==> config.mk <==
export PLATFORM = asap7
export DESIGN_NAME = seq_det_window_ctrl
export DESIGN_NICKNAME = d
export VERILOG_FILES = /design/src/rtl/seq_det_pkg.sv /design/src/rtl/seq_match_core.sv /design/src/rtl/seq_det_window_ctrl.sv
export SDC_FILE = /design/constraint.sdc
export NUM_CORES = 1
export LEC_CHECK = 0
export ABC_AREA = 0
export ABC_CLOCK_PERIOD_IN_PS = 660
export BUFFER_PORTS_ARGS = -buffer_cell BUFx2_ASAP7_75t_R
export CORE_ASPECT_RATIO = 2
export CORE_MARGIN = 1.5
export CORE_UTILIZATION = 63
export CORNER = TC
export DETAILED_ROUTE_END_ITERATION = 6
export PLACE_DENSITY = 0.85
export SLEW_MARGIN = 30
export SYNTH_ARGS = -nofsm -noshare
export SYNTH_HDL_FRONTEND = slang
export SYNTH_SLANG_ARGS = --single-unit
==> constraint.sdc <==
# times in ps, capacitances in fF
create_clock -name clk -period 660 [get_ports clk]
set_clock_uncertainty 5 [all_clocks]
set_input_delay 132 -clock clk [delete_from_list [all_inputs] [get_ports clk]]
set_output_delay 132 -clock clk [all_outputs]
set_load 5 [all_outputs]
==> src/rtl/seq_det_pkg.sv <==
// Shared types, default parameters and config legality helper for the
// windowed serial pattern detector.
package seq_det_pkg;

  typedef enum logic [1:0] {
    IDLE,
    RUN,
    DONE
  } state_t;

  localparam int unsigned MAX_LEN_DEF = 8;
  localparam int unsigned CNT_W_DEF   = 8;
  localparam int unsigned WIN_W_DEF   = 16;

  function automatic logic len_ok(input int unsigned len, input int unsigned max_len);
    return (len >= 1) && (len <= max_len);
  endfunction

endpackage

==> src/rtl/seq_match_core.sv <==
// Overlapping pattern matcher: history shift register, fill counter and a
// length-masked compare producing a combinational (Mealy) match.
module seq_match_core
  import seq_det_pkg::*;
#(
  parameter int unsigned MAX_LEN = MAX_LEN_DEF,
  parameter int unsigned LEN_W   = $clog2(MAX_LEN + 1)
) (
  input  logic               clk,
  input  logic               rst,
  input  logic               clr,
  input  logic               shift_en,
  input  logic               d,
  input  logic [MAX_LEN-1:0] pat,
  input  logic [LEN_W-1:0]   len,
  output logic               match
);

  logic [MAX_LEN-2:0] hist;
  logic [LEN_W-1:0]   fill;
  logic [MAX_LEN-1:0] window;
  logic [MAX_LEN-1:0] mask;

  // Newest bit sits at window[0], so the compare lines up with pat[len-1:0].
  assign window = {hist, d};

  always_comb begin
    mask = '0;
    for (int unsigned i = 0; i < MAX_LEN; i++) begin
      mask[i] = (LEN_W'(i) < len);
    end
  end

  assign match = shift_en
              && (({1'b0, fill} + (LEN_W + 1)'(1)) >= {1'b0, len})
              && (((window ^ pat) & mask) == '0);

  always_ff @(posedge clk) begin
    if (rst || clr) begin
      hist <= '0;
      fill <= '0;
    end else if (shift_en) begin
      hist <= window[MAX_LEN-2:0];
      if (fill != LEN_W'(MAX_LEN - 1)) begin
        fill <= fill + LEN_W'(1);
      end
    end
  end

endmodule

==> src/rtl/seq_det_window_ctrl.sv <==
// Window controller: sequences one detection window of win_len valid bits,
// counts matches with saturation and flags rejected configurations.
module seq_det_window_ctrl
  import seq_det_pkg::*;
#(
  parameter int unsigned MAX_LEN = MAX_LEN_DEF,
  parameter int unsigned CNT_W   = CNT_W_DEF,
  parameter int unsigned WIN_W   = WIN_W_DEF,
  parameter int unsigned LEN_W   = $clog2(MAX_LEN + 1)
) (
  input  logic               clk,
  input  logic               rst,
  input  logic               start,
  input  logic               abort,
  input  logic [MAX_LEN-1:0] cfg_pat,
  input  logic [LEN_W-1:0]   cfg_len,
  input  logic [WIN_W-1:0]   win_len,
  input  logic               d,
  input  logic               d_valid,
  output logic               busy,
  output logic               done,
  output logic               match,
  output logic [CNT_W-1:0]   match_cnt,
  output logic               sat,
  output logic               cfg_err
);

  state_t             state, state_nxt;
  logic [MAX_LEN-1:0] pat_q;
  logic [LEN_W-1:0]   len_q;
  logic [WIN_W-1:0]   win_q;
  logic [WIN_W-1:0]   bit_cnt;
  logic               cfg_ok, accept, reject, run_bit, last_bit;

  assign cfg_ok   = len_ok(32'(cfg_len), MAX_LEN) && (win_len != '0);
  assign accept   = (state != RUN) && start && cfg_ok;
  assign reject   = (state != RUN) && start && !cfg_ok;
  assign run_bit  = (state == RUN) && d_valid && !abort;
  assign last_bit = run_bit && (bit_cnt == win_q - WIN_W'(1));

  seq_match_core #(
    .MAX_LEN (MAX_LEN),
    .LEN_W   (LEN_W)
  ) u_core (
    .clk      (clk),
    .rst      (rst),
    .clr      (accept),
    .shift_en (run_bit),
    .d        (d),
    .pat      (pat_q),
    .len      (len_q),
    .match    (match)
  );

  always_ff @(posedge clk) begin
    if (rst) state <= IDLE;
    else     state <= state_nxt;
  end

  always_comb begin
    state_nxt = state;
    unique case (state)
      IDLE, DONE: if (accept) state_nxt = RUN;
      RUN: begin
        if (abort)         state_nxt = IDLE;
        else if (last_bit) state_nxt = DONE;
      end
      default: state_nxt = IDLE;
    endcase
  end

  always_comb begin
    busy = (state == RUN);
    done = (state == DONE);
  end

  // Counter holds at all-ones; a further match only sets the sticky flag.
  always_ff @(posedge clk) begin
    if (rst) begin
      pat_q     <= '0;
      len_q     <= '0;
      win_q     <= '0;
      bit_cnt   <= '0;
      match_cnt <= '0;
      sat       <= 1'b0;
      cfg_err   <= 1'b0;
    end else begin
      cfg_err <= reject;
      if (accept) begin
        pat_q     <= cfg_pat;
        len_q     <= cfg_len;
        win_q     <= win_len;
        bit_cnt   <= '0;
        match_cnt <= '0;
        sat       <= 1'b0;
      end else if (run_bit) begin
        bit_cnt <= bit_cnt + WIN_W'(1);
        if (match) begin
          if (&match_cnt) sat <= 1'b1;
          else            match_cnt <= match_cnt + CNT_W'(1);
        end
      end
    end
  end

endmodule

==> asap7_excerpts/config.mk <==
# Some lines of asap7/config.mk
# The design's config.mk overrides what is set with ?=.
export DONT_USE_CELLS          = *x1p*_ASAP7* *xp*_ASAP7*
export DONT_USE_CELLS          += SDF* ICG*
export IO_PLACER_H             ?= M4
export IO_PLACER_V             ?= M5
export MIN_ROUTING_LAYER       ?= M2
export MIN_CLK_ROUTING_LAYER   ?= M4
export MAX_ROUTING_LAYER       ?= M7
==> asap7_excerpts/tech.lef <==
# Some lines of asap7/lef/asap7_tech_1x_201209.lef
LAYER M1
  TYPE ROUTING ;
  DIRECTION VERTICAL ;
  PITCH 0.036 ;
  WIDTH 0.018 ;
END M1
LAYER M2
  TYPE ROUTING ;
  DIRECTION HORIZONTAL ;
  WIDTH 0.018 ;
  PITCH 0.045 0.036 ;
END M2
LAYER M3
  TYPE ROUTING ;
  DIRECTION VERTICAL ;
  PITCH 0.036 ;
  WIDTH 0.018 ;
END M3
LAYER M4
  TYPE ROUTING ;
  DIRECTION HORIZONTAL ;
  PITCH 0.048 ;
  WIDTH 0.024 ;
END M4
LAYER M5
  TYPE ROUTING ;
  DIRECTION VERTICAL ;
  PITCH 0.048 ;
  WIDTH 0.024 ;
END M5
LAYER M6
  TYPE ROUTING ;
  DIRECTION HORIZONTAL ;
  PITCH 0.064 ;
  WIDTH 0.032 ;
END M6
LAYER M7
  TYPE ROUTING ;
  DIRECTION VERTICAL ;
  PITCH 0.064 ;
  WIDTH 0.032 ;
  TYPE ROUTING ;
  DIRECTION VERTICAL ;
END M7
# Some lines of asap7/lef/asap7sc7p5t_28_R_1x_220121a.lef
SITE asap7sc7p5t
  CLASS CORE ;
  SIZE 0.054 BY 0.270 ;
END asap7sc7p5t
==> asap7_excerpts/setRC.tcl <==
# Some lines of asap7/setRC.tcl
# Resistance in kohm and capacitance in fF, per um of wire. Final timing uses extracted values instead.
set_layer_rc -layer M2 -resistance 4.62311E-02 -capacitance 1.84542E-01
set_layer_rc -layer M3 -resistance 3.63251E-02 -capacitance 1.53955E-01
set_layer_rc -layer M4 -resistance 2.03083E-02 -capacitance 1.89434E-01
set_layer_rc -layer M5 -resistance 1.93005E-02 -capacitance 1.71593E-01
set_layer_rc -layer M6 -resistance 1.18619E-02 -capacitance 1.76146E-01
set_layer_rc -layer M7 -resistance 1.25311E-02 -capacitance 1.47030E-01
set_wire_rc -signal -resistance 3.23151E-02 -capacitance 1.73323E-01
set_wire_rc -clock -resistance 5.13971E-02 -capacitance 1.44549E-01
==> asap7_excerpts/cells.lib <==
/* Parts of the Liberty data used for synthesis and timing (excerpt, values as in the source).
   Cells: for some kinds of gate, the type with the most total area after synthesis of the first
   run. It also covers part of the worst setup path after synthesis of the first run. Some of that
   path's arcs have their delay table, in full. Units and nominal conditions, the same in each file,
   are given once. Everything else is left out. */
/* asap7/lib/NLDM/asap7sc7p5t_INVBUF_RVT_TT_nldm_220122.lib.gz */
library (asap7sc7p5t_INVBUF_RVT_TT_nldm_211120) {
  delay_model : table_lookup;
  capacitive_load_unit (1,ff);
  leakage_power_unit : "1pW";
  time_unit : "1ps";
  voltage_unit : "1V";
  nom_temperature : 25;
  nom_voltage : 0.7;
  operating_conditions (PVT_0P7V_25C) {
    process : 1;
    temperature : 25;
    voltage : 0.7;
  }
  lu_table_template (delay_template_7x7_x1) {
    variable_1 : input_net_transition;
    variable_2 : total_output_net_capacitance;
  }
  cell (BUFx3_ASAP7_75t_R) {
    area : 0.08748;
    pin (Y) {
      direction : output;
      function : "A";
      timing () {
        related_pin : "A";
        timing_sense : positive_unate;
        timing_type : combinational;
        cell_fall (delay_template_7x7_x1) {
          index_1 ("5, 10, 20, 40, 80, 160, 320");
          index_2 ("1.44, 2.88, 5.76, 11.52, 23.04, 46.08, 92.16");
          values ( \
            "16.6395, 18.8667, 22.6254, 29.2754, 41.9648, 67.0208, 116.975", \
            "18.3329, 20.5664, 24.3236, 30.9962, 43.6936, 68.7655, 118.733", \
            "22.0225, 24.2364, 27.9728, 34.4761, 47.1618, 72.2073, 122.171", \
            "28.2286, 30.5576, 34.4179, 41.1153, 53.6814, 78.6843, 128.637", \
            "36.802, 39.3076, 43.3931, 50.3196, 63.009, 88.0221, 137.98", \
            "48.5232, 51.374, 55.7983, 62.9923, 75.8811, 100.929, 150.946", \
            "64.3952, 67.6884, 72.6856, 80.5673, 93.6845, 118.575, 168.232" \
          );
        }
      }
    }
    pin (A) {
      direction : input;
      capacitance : 0.62959;
    }
  }
  cell (INVx1_ASAP7_75t_R) {
    area : 0.04374;
    pin (Y) {
      direction : output;
      function : "!A";
      timing () {
        related_pin : "A";
        timing_sense : negative_unate;
        timing_type : combinational;
        cell_fall (delay_template_7x7_x1) {
          index_1 ("5, 10, 20, 40, 80, 160, 320");
          index_2 ("0.72, 1.44, 2.88, 5.76, 11.52, 23.04, 46.08");
          values ( \
            "6.00518, 8.39622, 13.0781, 22.4237, 41.1426, 78.379, 153.031", \
            "7.71302, 10.1596, 14.8368, 24.1492, 42.761, 80.0613, 154.617", \
            "10.1061, 13.3743, 18.4017, 27.697, 46.399, 83.5346, 158.105", \
            "13.269, 17.8226, 24.5832, 35.049, 53.655, 90.7296, 165.181", \
            "17.3575, 23.7179, 33.1966, 47.1425, 68.0362, 105.158, 179.514", \
            "22.5185, 31.2389, 44.3655, 63.7283, 92.1292, 134.491, 208.906", \
            "28.6074, 40.4989, 58.5851, 85.3283, 124.678, 182.428, 267.697" \
          );
        }
      }
    }
    pin (A) {
      direction : input;
      capacitance : 0.619928;
    }
  }
}
/* asap7/lib/NLDM/asap7sc7p5t_OA_RVT_TT_nldm_211120.lib.gz */
library (asap7sc7p5t_OA_RVT_TT_nldm_211120) {
  cell (OA211x2_ASAP7_75t_R) {
    area : 0.11664;
    leakage_power () {
      value : 158.446;
    }
    pin (Y) {
      direction : output;
      function : "(A1 * B * C) + (A2 * B * C)";
    }
    pin (A1) {
      direction : input;
      capacitance : 0.488092;
    }
    pin (A2) {
      direction : input;
      capacitance : 0.516908;
    }
    pin (B) {
      direction : input;
      capacitance : 0.393812;
    }
    pin (C) {
      direction : input;
      capacitance : 0.404454;
    }
  }
}
/* asap7/lib/NLDM/asap7sc7p5t_SEQ_RVT_TT_nldm_220123.lib */
library (asap7sc7p5t_SEQ_RVT_TT_nldm_220123) {
  cell (DFFHQNx1_ASAP7_75t_R) {
    area : 0.2916;
    leakage_power () {
      value : 229.737;
    }
    pin (QN) {
      direction : output;
      function : "IQN";
    }
    pin (CLK) {
      direction : input;
      capacitance : 0.474736;
    }
    pin (D) {
      direction : input;
      capacitance : 0.558822;
    }
    ff (IQN,IQNN) {
      clocked_on : "CLK";
      next_state : "!D";
    }
  }
}
/* asap7/lib/NLDM/asap7sc7p5t_SIMPLE_RVT_TT_nldm_211120.lib.gz */
library (asap7sc7p5t_SIMPLE_RVT_TT_nldm_211120) {
  cell (NAND2x1_ASAP7_75t_R) {
    area : 0.08748;
    leakage_power () {
      value : 91.2355;
    }
    pin (Y) {
      direction : output;
      function : "(!A) + (!B)";
    }
    pin (A) {
      direction : input;
      capacitance : 0.990183;
    }
    pin (B) {
      direction : input;
      capacitance : 0.990331;
    }
  }
}
# Word level (Yosys, flattened, before mapping)
# Cells that the tools add are included.
word_totals:
  regBits: 67
  word_cells: 63
  inputBits: 34
classes:
  eq_ne: 7
  n_mux: 4
  bitwise_logic: 3
  reduce_logical: 23
  order_cmp: 11
  n_addsub: 5
ops:
  columns: ["op", "count"]
  rows:
  - ["$add A16 B1 Y16 const B", 1]
  - ["$eq A16 B16 Y1", 1]
  - ["$lt A3 B4 Y1 const A", 4]
  - ["$reduce_bool A16 Y1", 1]
  - ["$sub A16 B1 Y16 const B", 1]
  - ["$logic_and A1 B1 Y1", 10]
  - ["$reduce_and A10 Y1", 1]
  - ["$add A8 B1 Y8 const B", 1]
  - ["$and A8 B8 Y8", 1]
  - ["$logic_not A8 Y1", 1]
  - ["$lt A1 B4 Y1 const A", 2]
  - ["$lt A2 B4 Y1 const A", 2]
  - ["$reduce_and A8 Y1", 1]
  - ["$xor A8 B8 Y8", 1]
  - ["$mux W2", 3]
  - ["$add A4 B1 Y5 const B", 1]
  - ["$ge A5 B4 Y1", 1]
  - ["$add A4 B1 Y4 const B", 1]
  - ["$ge A4 B1 Y1 const B", 1]
  - ["$le A4 B4 Y1 const B", 1]
  - ["$ne A2 B1 Y1 const B", 2]
  - ["$ne A4 B3 Y1 const B", 1]
  - ["$pmux W2 S2", 1]
  - ["$reduce_and A2 Y1", 2]
  - ["other kinds (9)", 11]

# Logic depth before layout (Yosys ltp)
# Gate-level depths: netlist of the first run.
logic_depth:
  depth_word: 7
  depth_mapped: 9
  ltp_nobuf: 7

# Modules after synthesis
# From an unflattened synthesis of the first run, not the netlist that was laid out.
hier_totals:
  hier_cells: 411
  area_unflattened_um2: 52.488
by_module_without_submodules:
  columns: ["module", "cells_per_inst", "area_per_inst_um2", "seq_area_each_um2", "n_inst"]
  rows:
  - ["seq_det_window_ctrl", 330, 41.918, 16.330, 1]
  - ["seq_match_core", 81, 10.570, 3.208, 1]

# Worst setup path before layout of the first run
# Ideal clock, no wire load.
synth_path:
  path_type: "input to register"
  startpoint: "in d_valid"
  endpoint: "reg bit_cnt[9]"
  path_buffers: 1
  t_arrival_ps: 408.4
  stages: 8
  setup_slack_ps: 229.3
  t_required_ps: 637.7
  cell_sequence: "INVx1 > OR4x1 > BUFx3 > OR5x1 > OR4x1 > OR3x1 > XOR2x2 > AND2x2"
synth_via:
  elab_chain_len: 2
synth_lines:
  columns: ["item", "line_no", "rtl"]
  rows:
  - ["start, declared", "seq_det_window_ctrl.sv:19", "input logic d_valid,"]
  - ["$logic_and A1 B1 Y1 (2 in series)", "seq_det_window_ctrl.sv:38", "assign run_bit = (state == RUN) && d_valid && !abort;"]
  - ["end signal, assigned", "seq_det_window_ctrl.sv:97", "bit_cnt <= bit_cnt + WIN_W'(1);"]
  - ["end, declared", "seq_det_window_ctrl.sv:32", "logic [WIN_W-1:0] bit_cnt;"]
# No other way between the ends.
# A chain may end at the register's enable or synchronous reset.

# Worst setup path in the final report of the first run
layout_path:
  startpoint: "in abort"
  endpoint: "out match"
layout_via:
  elab_chain_len: 4
layout_lines:
  columns: ["item", "line_no", "rtl"]
  rows:
  - ["start, declared", "seq_det_window_ctrl.sv:14", "input logic abort,"]
  - ["$logic_not A1 Y1", "seq_det_window_ctrl.sv:38", null]
  - ["$logic_and A1 B1 Y1", "seq_det_window_ctrl.sv:38", null]
  - ["$logic_and A1 B1 Y1", "seq_match_core.sv:35", "&& (({1'b0, fill} + (LEN_W + 1)'(1)) >= {1'b0, len})"]
  - ["$logic_and A1 B1 Y1", "seq_match_core.sv:36", "&& (((window ^ pat) & mask) == '0);"]
  - ["end, declared", "seq_det_window_ctrl.sv:22", "output logic match,"]
# No other way between the ends.

# The excerpt's cells in the synthesized netlist of the first run
synth_cells_by_type:
  columns: ["cell", "count", "area_um2"]
  rows:
  - ["DFFHQNx1", 67, 19.537]
  - ["OA211x2", 42, 4.899]
  - ["NAND2x1", 43, 3.762]
  - ["INVx1", 45, 1.968]
  - ["BUFx3", 1, 0.087]
  - ["types not in the excerpt (25)", 209, 22.380]
  - ["total", 407, 52.634]

# Worst setup path after synthesis of the first run, arc by arc
# Ideal clock, no wire load.
synth_launch:
  path_type: "input to register"
  input_arrival_ps: 132.0
synth_arcs:
  columns: ["cell", "pins", "edge_in_out", "in_slew_ps", "fanout", "output_load_fF", "arc_delay_ps"]
  rows:
  - ["INVx1", "A -> Y", "rise -> fall", 0.0, 1, 0.57, 3.8]
  - ["OR4x1", "D -> Y", "fall -> fall", 4.8, 1, 0.63, 36.1]
  - ["BUFx3", "A -> Y", "fall -> fall", 13.5, 9, 5.70, 25.5]
  - ["OR5x1", "E -> Y", "fall -> fall", 17.4, 5, 3.21, 61.1]
  - ["OR4x1", "D -> Y", "fall -> fall", 33.7, 4, 2.60, 51.3]
  - ["OR3x1", "C -> Y", "fall -> fall", 27.2, 4, 3.01, 42.5]
  - ["XOR2x2", "B -> Y", "fall -> rise", 27.2, 1, 0.53, 37.4]
  - ["AND2x2", "B -> Y", "rise -> rise", 9.5, 1, 0.56, 18.7]
synth_path_end:
  t_arrival_ps: 408.4
  t_required_ps: 637.7
  setup_slack_ps: 229.3

==> run_results.csv, run 1 <==
group,metric,value,unit
outcome,status,"complete, no violations",
logic_synthesis,synth_nets,441,
power_and_ir_drop,vdd_ir_drop_max,1.30,mV
worst_setup_path,critical_path_class,"in2out",
flow_run,drv_cap,0,
place,io_buffers,46,
logic_synthesis,ys_types,30,
cts,post_cts_resize_count,0,
timing,finalCritPeriodShare,74.5,%
timing,rsz0062_at_grt,"false",
final_layout,final_nets,480,
die,initial_utilization,64.5,%
cts,cts_hold_buf,0,
worst_setup_path,critPathLaunchType,"primary input",
worst_setup_path,worstPathMaxFanout,16,
routing,first_pass_iters,4,
cts,cts_buffers,9,
worst_setup_path,r2r_setup_slack,264,ps
routing,ant_nets,0,
logic_synthesis,avgSynthCellArea,0.129,sq um
worst_hold_path,hp-class,"reg2reg",
die,io_pins,47,
cts,cts_setup_buffers,0,
worst_setup_path,cp_num_buf_inv,4,
logic_synthesis,synthFlopType,"DFFHQNx1",
worst_setup_path,cp_num_cells,8,
logic_synthesis,synthCells,407,
logic_synthesis,synth-seq-cells,67,
power_and_ir_drop,p_leak,51.2,nW
cts,clockBufferDepth,2,
global_route,grt_overflow,0,
logic_synthesis,synthArstFlopShare,0,%
worst_setup_path,critPathMostFrequentCell,"AND3x1",
power_and_ir_drop,p_per_area,4620,nW/um^2
global_route,grt_max_degree,34,
routing,wl,1050,um
global_route,grt_pass1_wl,1680,um
cts,cts_tree,"done",
routing,via_count,3804,
routing,avgRoutedWirePerCell,1.93,um
timing,hold_violations,0,
global_route,grt_pass1_vias,3800,
logic_synthesis,ys_seq_area_share,37.1,%
worst_setup_path,reg2reg_to,"bit_cnt[9]",
worst_setup_path,cp-startpoint,"abort",
die,core,81.5,sq um
die,die_h,15.9,um
worst_setup_path,critPathTopFamily,"simple AND/OR/NAND/NOR gates",
worst_setup_path,r2r_start,"state[1]",
worst_setup_path,cp.required,523,ps
routing,drtIter0Drc,100,
worst_setup_path,cp_slowest_cell,"AND3x1",
timing,slew_headroom,64.4,%
worst_setup_path,worst_setup_path_end_kind,"output port",
worst_setup_path,critPathMaxStageDelay,36,ps
worst_setup_path,cp_cell_sequence,"BUFx2 -> INVx1 -> AND4x1 -> BUFx3 -> AND3x1 -> AND3x1 -> AND3x1 -> BUFx2",
final_layout,drive_gt1_share,37.6,%
final_layout,area_growth,12.6,%
cts,cts_root_buf,"BUFx4",
timing,fmax,2.03,GHz
worst_setup_path,reg2reg_depth,7,
die,fp.dieArea,151,sq um
timing,tns,0,ps
routing,vias_per_cell,6.99,
routing,drc_errors,0,
timing,layout_min_cycle_time,492,ps
worst_hold_path,min_path_cells,1,
final_layout,num_antenna_cells,0,
die,die_w,9.46,um
timing,tightest_slew,114,ps
timing,setup_viol,0,
logic_synthesis,syn_area,52.6,sq um
cts,cts.clk_slew.worst_paths,21,ps
die,std_cell_rows,47,
global_route,gr-usage-all-layers,8.75,%
place,place.gp.congestion,0.564,
worst_setup_path,crit_end,"match",
logic_synthesis,ys_warn_count,1,
cts,clock_latency,62,ps
place,dp_hpwl,824,um
cts,cts.sinks,67,
timing,fin_hold_ws,53.4,ps
timing,drv_slew,0,
cts,h-tree-depth,3,
worst_setup_path,cp.arrival,355,ps
-- sequential cells by signal, summed over array words and instances, names as in the netlist --
signal / flops
bit_cnt: 16
win_q: 16
match_cnt: 8
pat_q: 8
u_core.hist: 7
len_q: 4
u_core.fill: 4
state: 2
cfg_err: 1
sat: 1
-- metal layers --
| layer | wire [um] | GRT usage [%] | share of wire, % |
|---|---|---|---|
| M2 | 301 | 14.1 | 29 |
| M3 | 618 | 21.6 | 59 |
| M4 | 73 | 2.21 | 6.9 |
| M5 | 57 | 3.93 | 5.4 |
| M6 | 0 | 0 | 0 |
| M7 | 0 | 0 | 0 |
-- cell families after synthesis --
logic type	synth area share [%]
buffers and inverters	6.81
xor gates and xnor gates	9.45
AOI/OAI and AO/OA	18.4
DFF	37.1
and+or+nand+nor	28.2
-- report_power, final --
part,total (mW),internal [mW],switching [mW]
Clock,0.0898,0.0491,0.0407
Combinational,0.0501,0.0275,0.0226
Sequential,0.134,0.127,0.00703
Total,0.274,0.203,0.0704
-- layout make-up --
class                           count  area [sq um]
Fill cell                         446          22.3
Inverter                           45          1.97
Timing Repair Buffer               50          3.70
Sequential cell                    67          19.5
Tap cell                           94          2.74
Multi-Input combinational cell    273          29.5
Clock buffer                       15          1.79
-- cell usage in the layout, fill, tap and decap left out, drive strengths merged, types with 4 or more instances in the layout --
| master | instances |
|---|---|
| AND3 | 30 |
| BUF | 65 |
| OR2 | 13 |
| OR4 | 16 |
| DFFHQN | 67 |
| NAND2 | 43 |
| OAI21 | 6 |
| AO21 | 18 |
| XNOR2 | 20 |
| OR5 | 10 |
| AOI21 | 7 |
| NOR2 | 4 |
| OA21 | 7 |
| AND4 | 7 |
| XOR2 | 11 |
| OR3 | 14 |
| AND5 | 4 |
| NAND3 | 4 |
| INV | 45 |
| AND2 | 9 |
| OA211 | 42 |
-- synth_stat cells (4+ instances only) --
cell	n	area (sq um)
AND2x2	9	0.787
AND3x1	29	2.54
AND4x1	7	0.714
AO21x1	18	1.57
AOI21x1	7	0.816
BUFx2	21	1.53
DFFHQNx1	67	19.5
INVx1	45	1.97
NAND2x1	43	3.76
NAND3x1	4	0.642
NOR2x1	4	0.350
OA211x2	42	4.90
OA21x2	7	0.714
OAI21x1	6	0.700
OR2x2	13	1.14
OR3x1	14	1.22
OR4x1	16	1.63
OR5x1	10	1.17
XNOR2x2	20	3.21
XOR2x2	11	1.76
-- through the flow --
| stage | std cells | util, % | cell area [sq um] | setup WS, ps | power, mW |
|---|---|---|---|---|---|
| final | 544 | 72.7 | 59.3 | 168 | 0.274 |
| after detailed placement | 529 | 70.5 | 57.5 | 172 | 0.188 |
| after global routing | 544 | 72.7 | 59.3 | 164 | 0.281 |
| after floorplan | 407 | - | 52.6 | 229 | 0.180 |
| after CTS | 544 | 72.7 | 59.3 | 170 | 0.274 |
| after global placement | 529 | 70.5 | 57.5 | 172 | 0.188 |
-- worst min-delay path by stage --
stage                             from           end  slack (ps)
after global placement    match_cnt[7]  match_cnt[7]          52
final                     match_cnt[7]  match_cnt[7]          53
after floorplan           match_cnt[3]  match_cnt[3]          50
after detailed placement  match_cnt[7]  match_cnt[7]          53
after global routing      match_cnt[7]  match_cnt[7]          55
after CTS                 match_cnt[7]  match_cnt[7]          53
Power figures use the tool's default switching activity.
==> run 2: changes to the inputs <==
--- a/config.mk
+++ b/config.mk
@@ -6,14 +6,14 @@
 export NUM_CORES = 1
 export LEC_CHECK = 0
 export ABC_AREA = 0
-export ABC_CLOCK_PERIOD_IN_PS = 660
+export ABC_CLOCK_PERIOD_IN_PS = 510
 export BUFFER_PORTS_ARGS = -buffer_cell BUFx2_ASAP7_75t_R
 export CORE_ASPECT_RATIO = 2
 export CORE_MARGIN = 1.5
-export CORE_UTILIZATION = 63
+export CORE_UTILIZATION = 59
 export CORNER = TC
 export DETAILED_ROUTE_END_ITERATION = 6
-export PLACE_DENSITY = 0.85
+export PLACE_DENSITY = 0.8
 export SLEW_MARGIN = 30
 export SYNTH_ARGS = -nofsm -noshare
 export SYNTH_HDL_FRONTEND = slang
==> constraint.sdc (replaced) <==
# times in ps, capacitances in fF
create_clock -name clk -period 510 [get_ports clk]
set_clock_uncertainty 5 [all_clocks]
set_input_delay 102 -clock clk [delete_from_list [all_inputs] [get_ports clk]]
set_output_delay 102 -clock clk [all_outputs]
set_load 5 [all_outputs]
==> run_results.csv, run 2 (synthesis results as in run 1) <==
group,metric,value,unit
final_layout,drive_gt1_share,37.4,%
worst_hold_path,worstHoldStart,"match_cnt[3]",
final_layout,final_nets,479,
timing,setup_viol,0,
timing,slew_headroom,64.3,%
timing,rsz0062_at_grt,"false",
die,die_w,9.68,um
worst_setup_path,worst_setup_path_end_kind,"output port",
cts,cts_root_buf,"BUFx4",
worst_setup_path,reg2reg_to,"bit_cnt[9]",
routing,avgRoutedWirePerCell,1.92,um
global_route,grt_overflow,0,
cts,cts_buffers,9,
die,core,87.9,sq um
power_and_ir_drop,p_leak,50.8,nW
power_and_ir_drop,p_int,0.251,mW
flow_run,drv_cap,0,
cts,h-tree-depth,3,
cts,cts_setup_buffers,0,
die,io_pins,47,
timing,fmax,2.35,GHz
final_layout,layout_common_cells,"DFFHQNx1, BUFx2, INVx1",
die,die_h,16.4,um
power_and_ir_drop,p_per_area,5800,nW/um^2
final_layout,final_core_util,67.3,%
final_layout,num_antenna_cells,0,
routing,via_count,3792,
worst_setup_path,reg2reg_depth,7,
routing,vias_per_cell,6.93,
place,place.gp.congestion,0.569,
final_layout,top_regs,"bit_cnt x16, win_q x16",
worst_setup_path,critPathLaunchType,"flop",
die,fp.dieArea,158,sq um
worst_setup_path,r2r_start,"state[1]",
worst_setup_path,cp.arrival,318,ps
routing,drc_errors,0,
worst_hold_path,hp-class,"reg2reg",
power_and_ir_drop,clockPowerShare,30.5,%
power_and_ir_drop,p_sw,0.0916,mW
timing,layout_min_cycle_time,425,ps
timing,hold_violations,0,
routing,wl,1050,um
power_and_ir_drop,p_seq_share,50.6,%
global_route,grt_pass1_wl,1670,um
power_and_ir_drop,swShare,26.7,%
cts,clockBufferDepth,2,
routing,dr_wl_m4,79,um
routing,wl_m3,591,um
cts,cts_tree,"done",
place,io_buffers,46,
final_layout,layout_commonest_cell,"DFFHQNx1",
die,std_cell_rows,49,
die,initial_utilization,59.9,%
routing,ant_nets,0,
global_route,gr-usage-all-layers,8.44,%
cts,post_cts_resize_count,0,
final_layout,area_growth,12.3,%
timing,finalCritPeriodShare,83.4,%
worst_setup_path,r2r_setup_slack,122,ps
cts,clock_latency,63,ps
routing,first_pass_iters,4,
power_and_ir_drop,total_power,0.343,mW
cts,cts.clk_slew.worst_paths,20,ps
worst_setup_path,critical_path_class,"reg2out",
worst_hold_path,min_path_cells,1,
power_and_ir_drop,vdd_ir_drop_max,1.43,mV
worst_setup_path,cp.required,403,ps
cts,cts_hold_buf,0,
final_layout,final_cell_area,59.1,sq um
timing,drv_slew,0,
place,dpl-instance-area,57.5,sq um
routing,wl_m2,326,um
worst_setup_path,worstPathMaxFanout,9,
routing,drtIter0Drc,88,
worst_hold_path,min_to,"match_cnt[3]",
global_route,grt_pass1_vias,3664,
outcome,status,"complete, no violations",
place,dp_hpwl,799,um
timing,tns,0,ps
cts,cts.sinks,67,
timing,tightest_slew,114,ps
global_route,grt_max_degree,55,
power_and_ir_drop,p_comb_share,18.9,%
-- run 2: cell count changes in the layout (fill, tap and decap cells not counted), sizes merged --
cell  previous run  this run
BUF             65        63
INV             45        46
-- run 2: critical path, cell delays in order (launching register included) --
cell	delay, ps
DFFHQNx1	80
AND3x1	38
AO21x1	20
AND3x1	30
AND3x1	27
AND3x1	30
BUFx2	30
-- run 2: power groups by stage --
| stage | Sequential (mW) | Combinational [mW] | Clock, mW |
|---|---|---|---|
| floorplan | 0.177 | 0.0565 | 0 |
| global placement | 0.179 | 0.0635 | 0 |
| detailed placement | 0.179 | 0.0644 | 0 |
| CTS | 0.173 | 0.0646 | 0.105 |
| global route | 0.174 | 0.0673 | 0.111 |
| finish | 0.173 | 0.0648 | 0.105 |
-- run 2: per-stage QoR --
stage               instances  setup slack (ps)  hold WS (ps)
floorplan                 407               109          49.7
global placement          532              71.5          53.1
detailed placement        532              70.4          53.4
CTS                       547              84.6          53.4
global route              547              73.8          54.6
finish                    547              84.7          53.0
-- run 2: worst max path at each step --
stage / slack [ps] / end / from
final: 85 / match / len_q[3]
after global routing: 74 / match / len_q[3]
after CTS: 85 / match / len_q[3]
after detailed placement: 70 / bit_cnt[9] / d_valid
after global placement: 71 / bit_cnt[9] / d_valid
after floorplan: 109 / bit_cnt[9] / d_valid
-- run 2: cell type report --
class                           instances  area, sq um
Multi-Input combinational cell        273         29.5
Fill cell                             489         28.8
Sequential cell                        67         19.5
Timing Repair Buffer                   49         3.67
Tap cell                               98         2.86
Inverter                               45         1.97
Clock buffer                           14         1.50
Clock inverter                          1       0.0729
-- run 2: layer usage --
metal | vias to the layer above | share of wire (%) | track usage, %
M7 | - | 0 | 0
M6 | 0 | 0 | 0
M5 | 0 | 4.9 | 3.50
M4 | 43 | 7.5 | 2.87
M3 | 193 | 56 | 19.5
M2 | 2049 | 31 | 14.7
M1 | 1507 | - | -
==> run 3: changes to the inputs <==
--- a/config.mk
+++ b/config.mk
@@ -5,15 +5,15 @@
 export SDC_FILE = /design/constraint.sdc
 export NUM_CORES = 1
 export LEC_CHECK = 0
-export ABC_AREA = 0
-export ABC_CLOCK_PERIOD_IN_PS = 510
+export ABC_AREA = 1
+export ABC_CLOCK_PERIOD_IN_PS = 385
 export BUFFER_PORTS_ARGS = -buffer_cell BUFx2_ASAP7_75t_R
 export CORE_ASPECT_RATIO = 2
 export CORE_MARGIN = 1.5
-export CORE_UTILIZATION = 59
+export CORE_UTILIZATION = 54
 export CORNER = TC
 export DETAILED_ROUTE_END_ITERATION = 6
-export PLACE_DENSITY = 0.8
+export PLACE_DENSITY = 0.76
 export SLEW_MARGIN = 30
 export SYNTH_ARGS = -nofsm -noshare
 export SYNTH_HDL_FRONTEND = slang
==> constraint.sdc (replaced) <==
# times in ps, capacitances in fF
create_clock -name clk -period 385 [get_ports clk]
set_clock_uncertainty 5 [all_clocks]
set_input_delay 77 -clock clk [delete_from_list [all_inputs] [get_ports clk]]
set_output_delay 77 -clock clk [all_outputs]
set_load 5 [all_outputs]
==> run_results.csv, run 3 <==
group,metric,value,unit
outcome,status,"complete, no violations",
worst_setup_path,cp.required,303,ps
cts,clock_latency,65,ps
flow_run,drv_cap,0,
timing,slew_headroom,49.3,%
timing,tightest_slew,162,ps
power_and_ir_drop,p_seq_share,44.9,%
worst_setup_path,critical_path_class,"reg2out",
routing,wl,1190,um
logic_synthesis,synthTopCellsByCount,"DFFHQNx1, INVx1, NAND2x1",
place,dp_hpwl,980,um
logic_synthesis,synth_nets,541,
worst_setup_path,reg2reg_depth,9,
die,initial_utilization,54.6,%
worst_setup_path,critPathLaunchType,"flop",
final_layout,top_regs,"bit_cnt x16, win_q x16",
timing,hold_violations,0,
power_and_ir_drop,vdd_ir_drop_max,2.02,mV
global_route,grt_max_degree,35,
power_and_ir_drop,clockPowerShare,27.2,%
logic_synthesis,yosysMostFrequentCell,"DFFHQNx1",
final_layout,num_antenna_cells,0,
timing,drv_slew,0,
logic_synthesis,synth_area_leader_cell,"DFFHQNx1",
die,die_h,18.3,um
power_and_ir_drop,p_leak,63.2,nW
timing,fmax,2.61,GHz
cts,clockBufferDepth,2,
timing,layout_min_cycle_time,384,ps
routing,drc_errors,0,
final_layout,layout_common_cells,"DFFHQNx1, INVx1, NAND2x1",
logic_synthesis,ys_warn_count,1,
die,core,115,sq um
logic_synthesis,synthFlopType,"DFFHQNx1",
final_layout,area_growth,14.3,%
logic_synthesis,netlist.area_leader.share,31.1,%
die,die_w,10.6,um
timing,rsz0062_at_grt,"true",
cts,cts.clk_slew.worst_paths,26,ps
cts,cts.sinks,67,
global_route,grt_pass1_vias,4307,
worst_setup_path,crit_end,"match",
power_and_ir_drop,swShare,34.5,%
final_layout,final_core_util,62.4,%
global_route,grt_overflow,0,
cts,cts_root_buf,"BUFx4",
global_route,gr-usage-all-layers,7.87,%
routing,drtIter0Drc,63,
timing,finalCritPeriodShare,99.7,%
logic_synthesis,avgSynthCellArea,0.124,sq um
logic_synthesis,ys_seq_area_share,31.1,%
routing,avgRoutedWirePerCell,1.74,um
worst_setup_path,worstPathMaxFanout,3,
die,fp.dieArea,194,sq um
logic_synthesis,synthCells,507,
worst_setup_path,cp-startpoint,"u_core.fill[0]",
worst_setup_path,r2r_setup_slack,45,ps
die,std_cell_rows,56,
global_route,grt_pass1_wl,1950,um
cts,cts_buffers,9,
worst_setup_path,worst_setup_path_end_kind,"output port",
routing,wl_m2,354,um
worst_setup_path,reg2reg_to,"pat_q[2]",
worst_setup_path,cp.arrival,302,ps
place,place.gp.congestion,0.534,
die,io_pins,47,
power_and_ir_drop,p_comb_share,27.9,%
final_layout,drive_gt1_share,35.1,%
worst_hold_path,hp-class,"in2reg",
power_and_ir_drop,p_sw,0.175,mW
power_and_ir_drop,p_int,0.332,mW
worst_setup_path,r2r_start,"state[1]",
power_and_ir_drop,total_power,0.507,mW
final_layout,final_nets,601,
routing,dr_wl_m4,52,um
final_layout,layout_commonest_cell,"DFFHQNx1",
routing,vias_per_cell,6.16,
logic_synthesis,synth-seq-cells,67,
cts,h-tree-depth,3,
routing,first_pass_iters,3,
logic_synthesis,ys_types,31,
cts,cts_tree,"done",
routing,ant_nets,0,
cts,cts_hold_buf,0,
place,io_buffers,46,
routing,wl_m3,731,um
timing,setup_viol,0,
power_and_ir_drop,p_per_area,7060,nW/um^2
logic_synthesis,synthArstFlopShare,0,%
logic_synthesis,syn_area,62.9,sq um
routing,via_count,4213,
logic_synthesis,ys_top_cells_by_area,"DFFHQNx1, NAND2x1, XOR2x2",
## run 3: changes by cell type in the layout (fill, tap and decap cells not counted), sizes merged, moves of 11 or more
cell / change
NOR2: +56
OA21: +41
OA211: -40
AOI21: +33
INV: +26
XOR2: +21
NAND2: +16
AND3: -15
XNOR2: -15
NAND3: +12
OAI21: +12
BUF: +11
OR2: -11
## run 3: per-stage QoR
| stage | instances | setup slack (ps) | cell area, sq um | setup TNS (ps) | hold WS, ps |
|---|---|---|---|---|---|
| finish | 684 | 1.15 | 71.9 | 0 | 26.8 |
| global placement | 659 | 20.6 | 69.3 | 0 | 48.4 |
| detailed placement | 659 | 17.4 | 69.3 | 0 | 49.7 |
| floorplan | 507 | 43.3 | 62.9 | 0 | 47.2 |
| CTS | 680 | -3.24 | 71.4 | -3.24 | 25.8 |
| global route | 684 | -12.6 | 71.9 | -12.6 | 21.9 |
## run 3: critical path: stages, from the launching register on
cell      delay, ps
DFFHQNx1         64
NOR2x2           24
NAND2x2          17
XOR2x2           31
OA21x2           24
OR2x2            24
NOR2x1           15
NOR2x2           16
BUFx6f           22
## run 3: what timing repair did
action / 4_1_cts / 5_1_grt
pin swaps: 5 / 5
endpoints found under the setup margin: 1 / 1
resized for setup: 7 / 0
setup buffers: 5 / 4
## run 3: how the worst min path moves through the flow
stage | from | endpoint | slack [ps] | depth (start not counted)
after floorplan | sat | sat | 47 | 1
after global placement | sat | sat | 48 | 1
after detailed placement | sat | sat | 50 | 1
after CTS | cfg_pat[4] | pat_q[4] | 26 | 2
after global routing | cfg_pat[6] | pat_q[6] | 22 | 2
final | cfg_pat[6] | pat_q[6] | 27 | 2
## run 3: power groups by stage
stage | registers, mW | logic (mW) | clock network [mW]
floorplan | 0.235 | 0.119 | 0
global placement | 0.237 | 0.137 | 0
global route | 0.228 | 0.148 | 0.145
detailed placement | 0.237 | 0.139 | 0
finish | 0.228 | 0.142 | 0.138
CTS | 0.228 | 0.141 | 0.139
## run 3: cell families after synthesis
| logic type | count (synthesis) | share of synthesized area (%) |
|---|---|---|
| simple gates | 192 | 30.5 |
| compound gates | 130 | 22.4 |
| buf+inv | 81 | 6.56 |
| flops | 67 | 31.1 |
| xor+xnor | 37 | 9.46 |
## run 3: cell type report
| type | instances | area (sq um) |
|---|---|---|
| Fill cell | 619 | 43.3 |
| Tap cell | 112 | 3.27 |
| Multi-Input combinational cell | 359 | 39.2 |
| Clock inverter | 7 | 0.642 |
| Sequential cell | 67 | 19.6 |
| Inverter | 65 | 2.93 |
| Clock buffer | 9 | 0.919 |
| Timing Repair Buffer | 65 | 5.26 |
## run 3: routing by layer
metal | global-route usage, % | share of wire (%) | up-vias
M1 | - | - | 1757
M3 | 19.7 | 61 | 110
M4 | 2.29 | 4.4 | 55
M2 | 12.3 | 30 | 2291
M5 | 3.02 | 4.3 | 0
M7 | 0 | 0 | -
M6 | 0 | 0 | 0
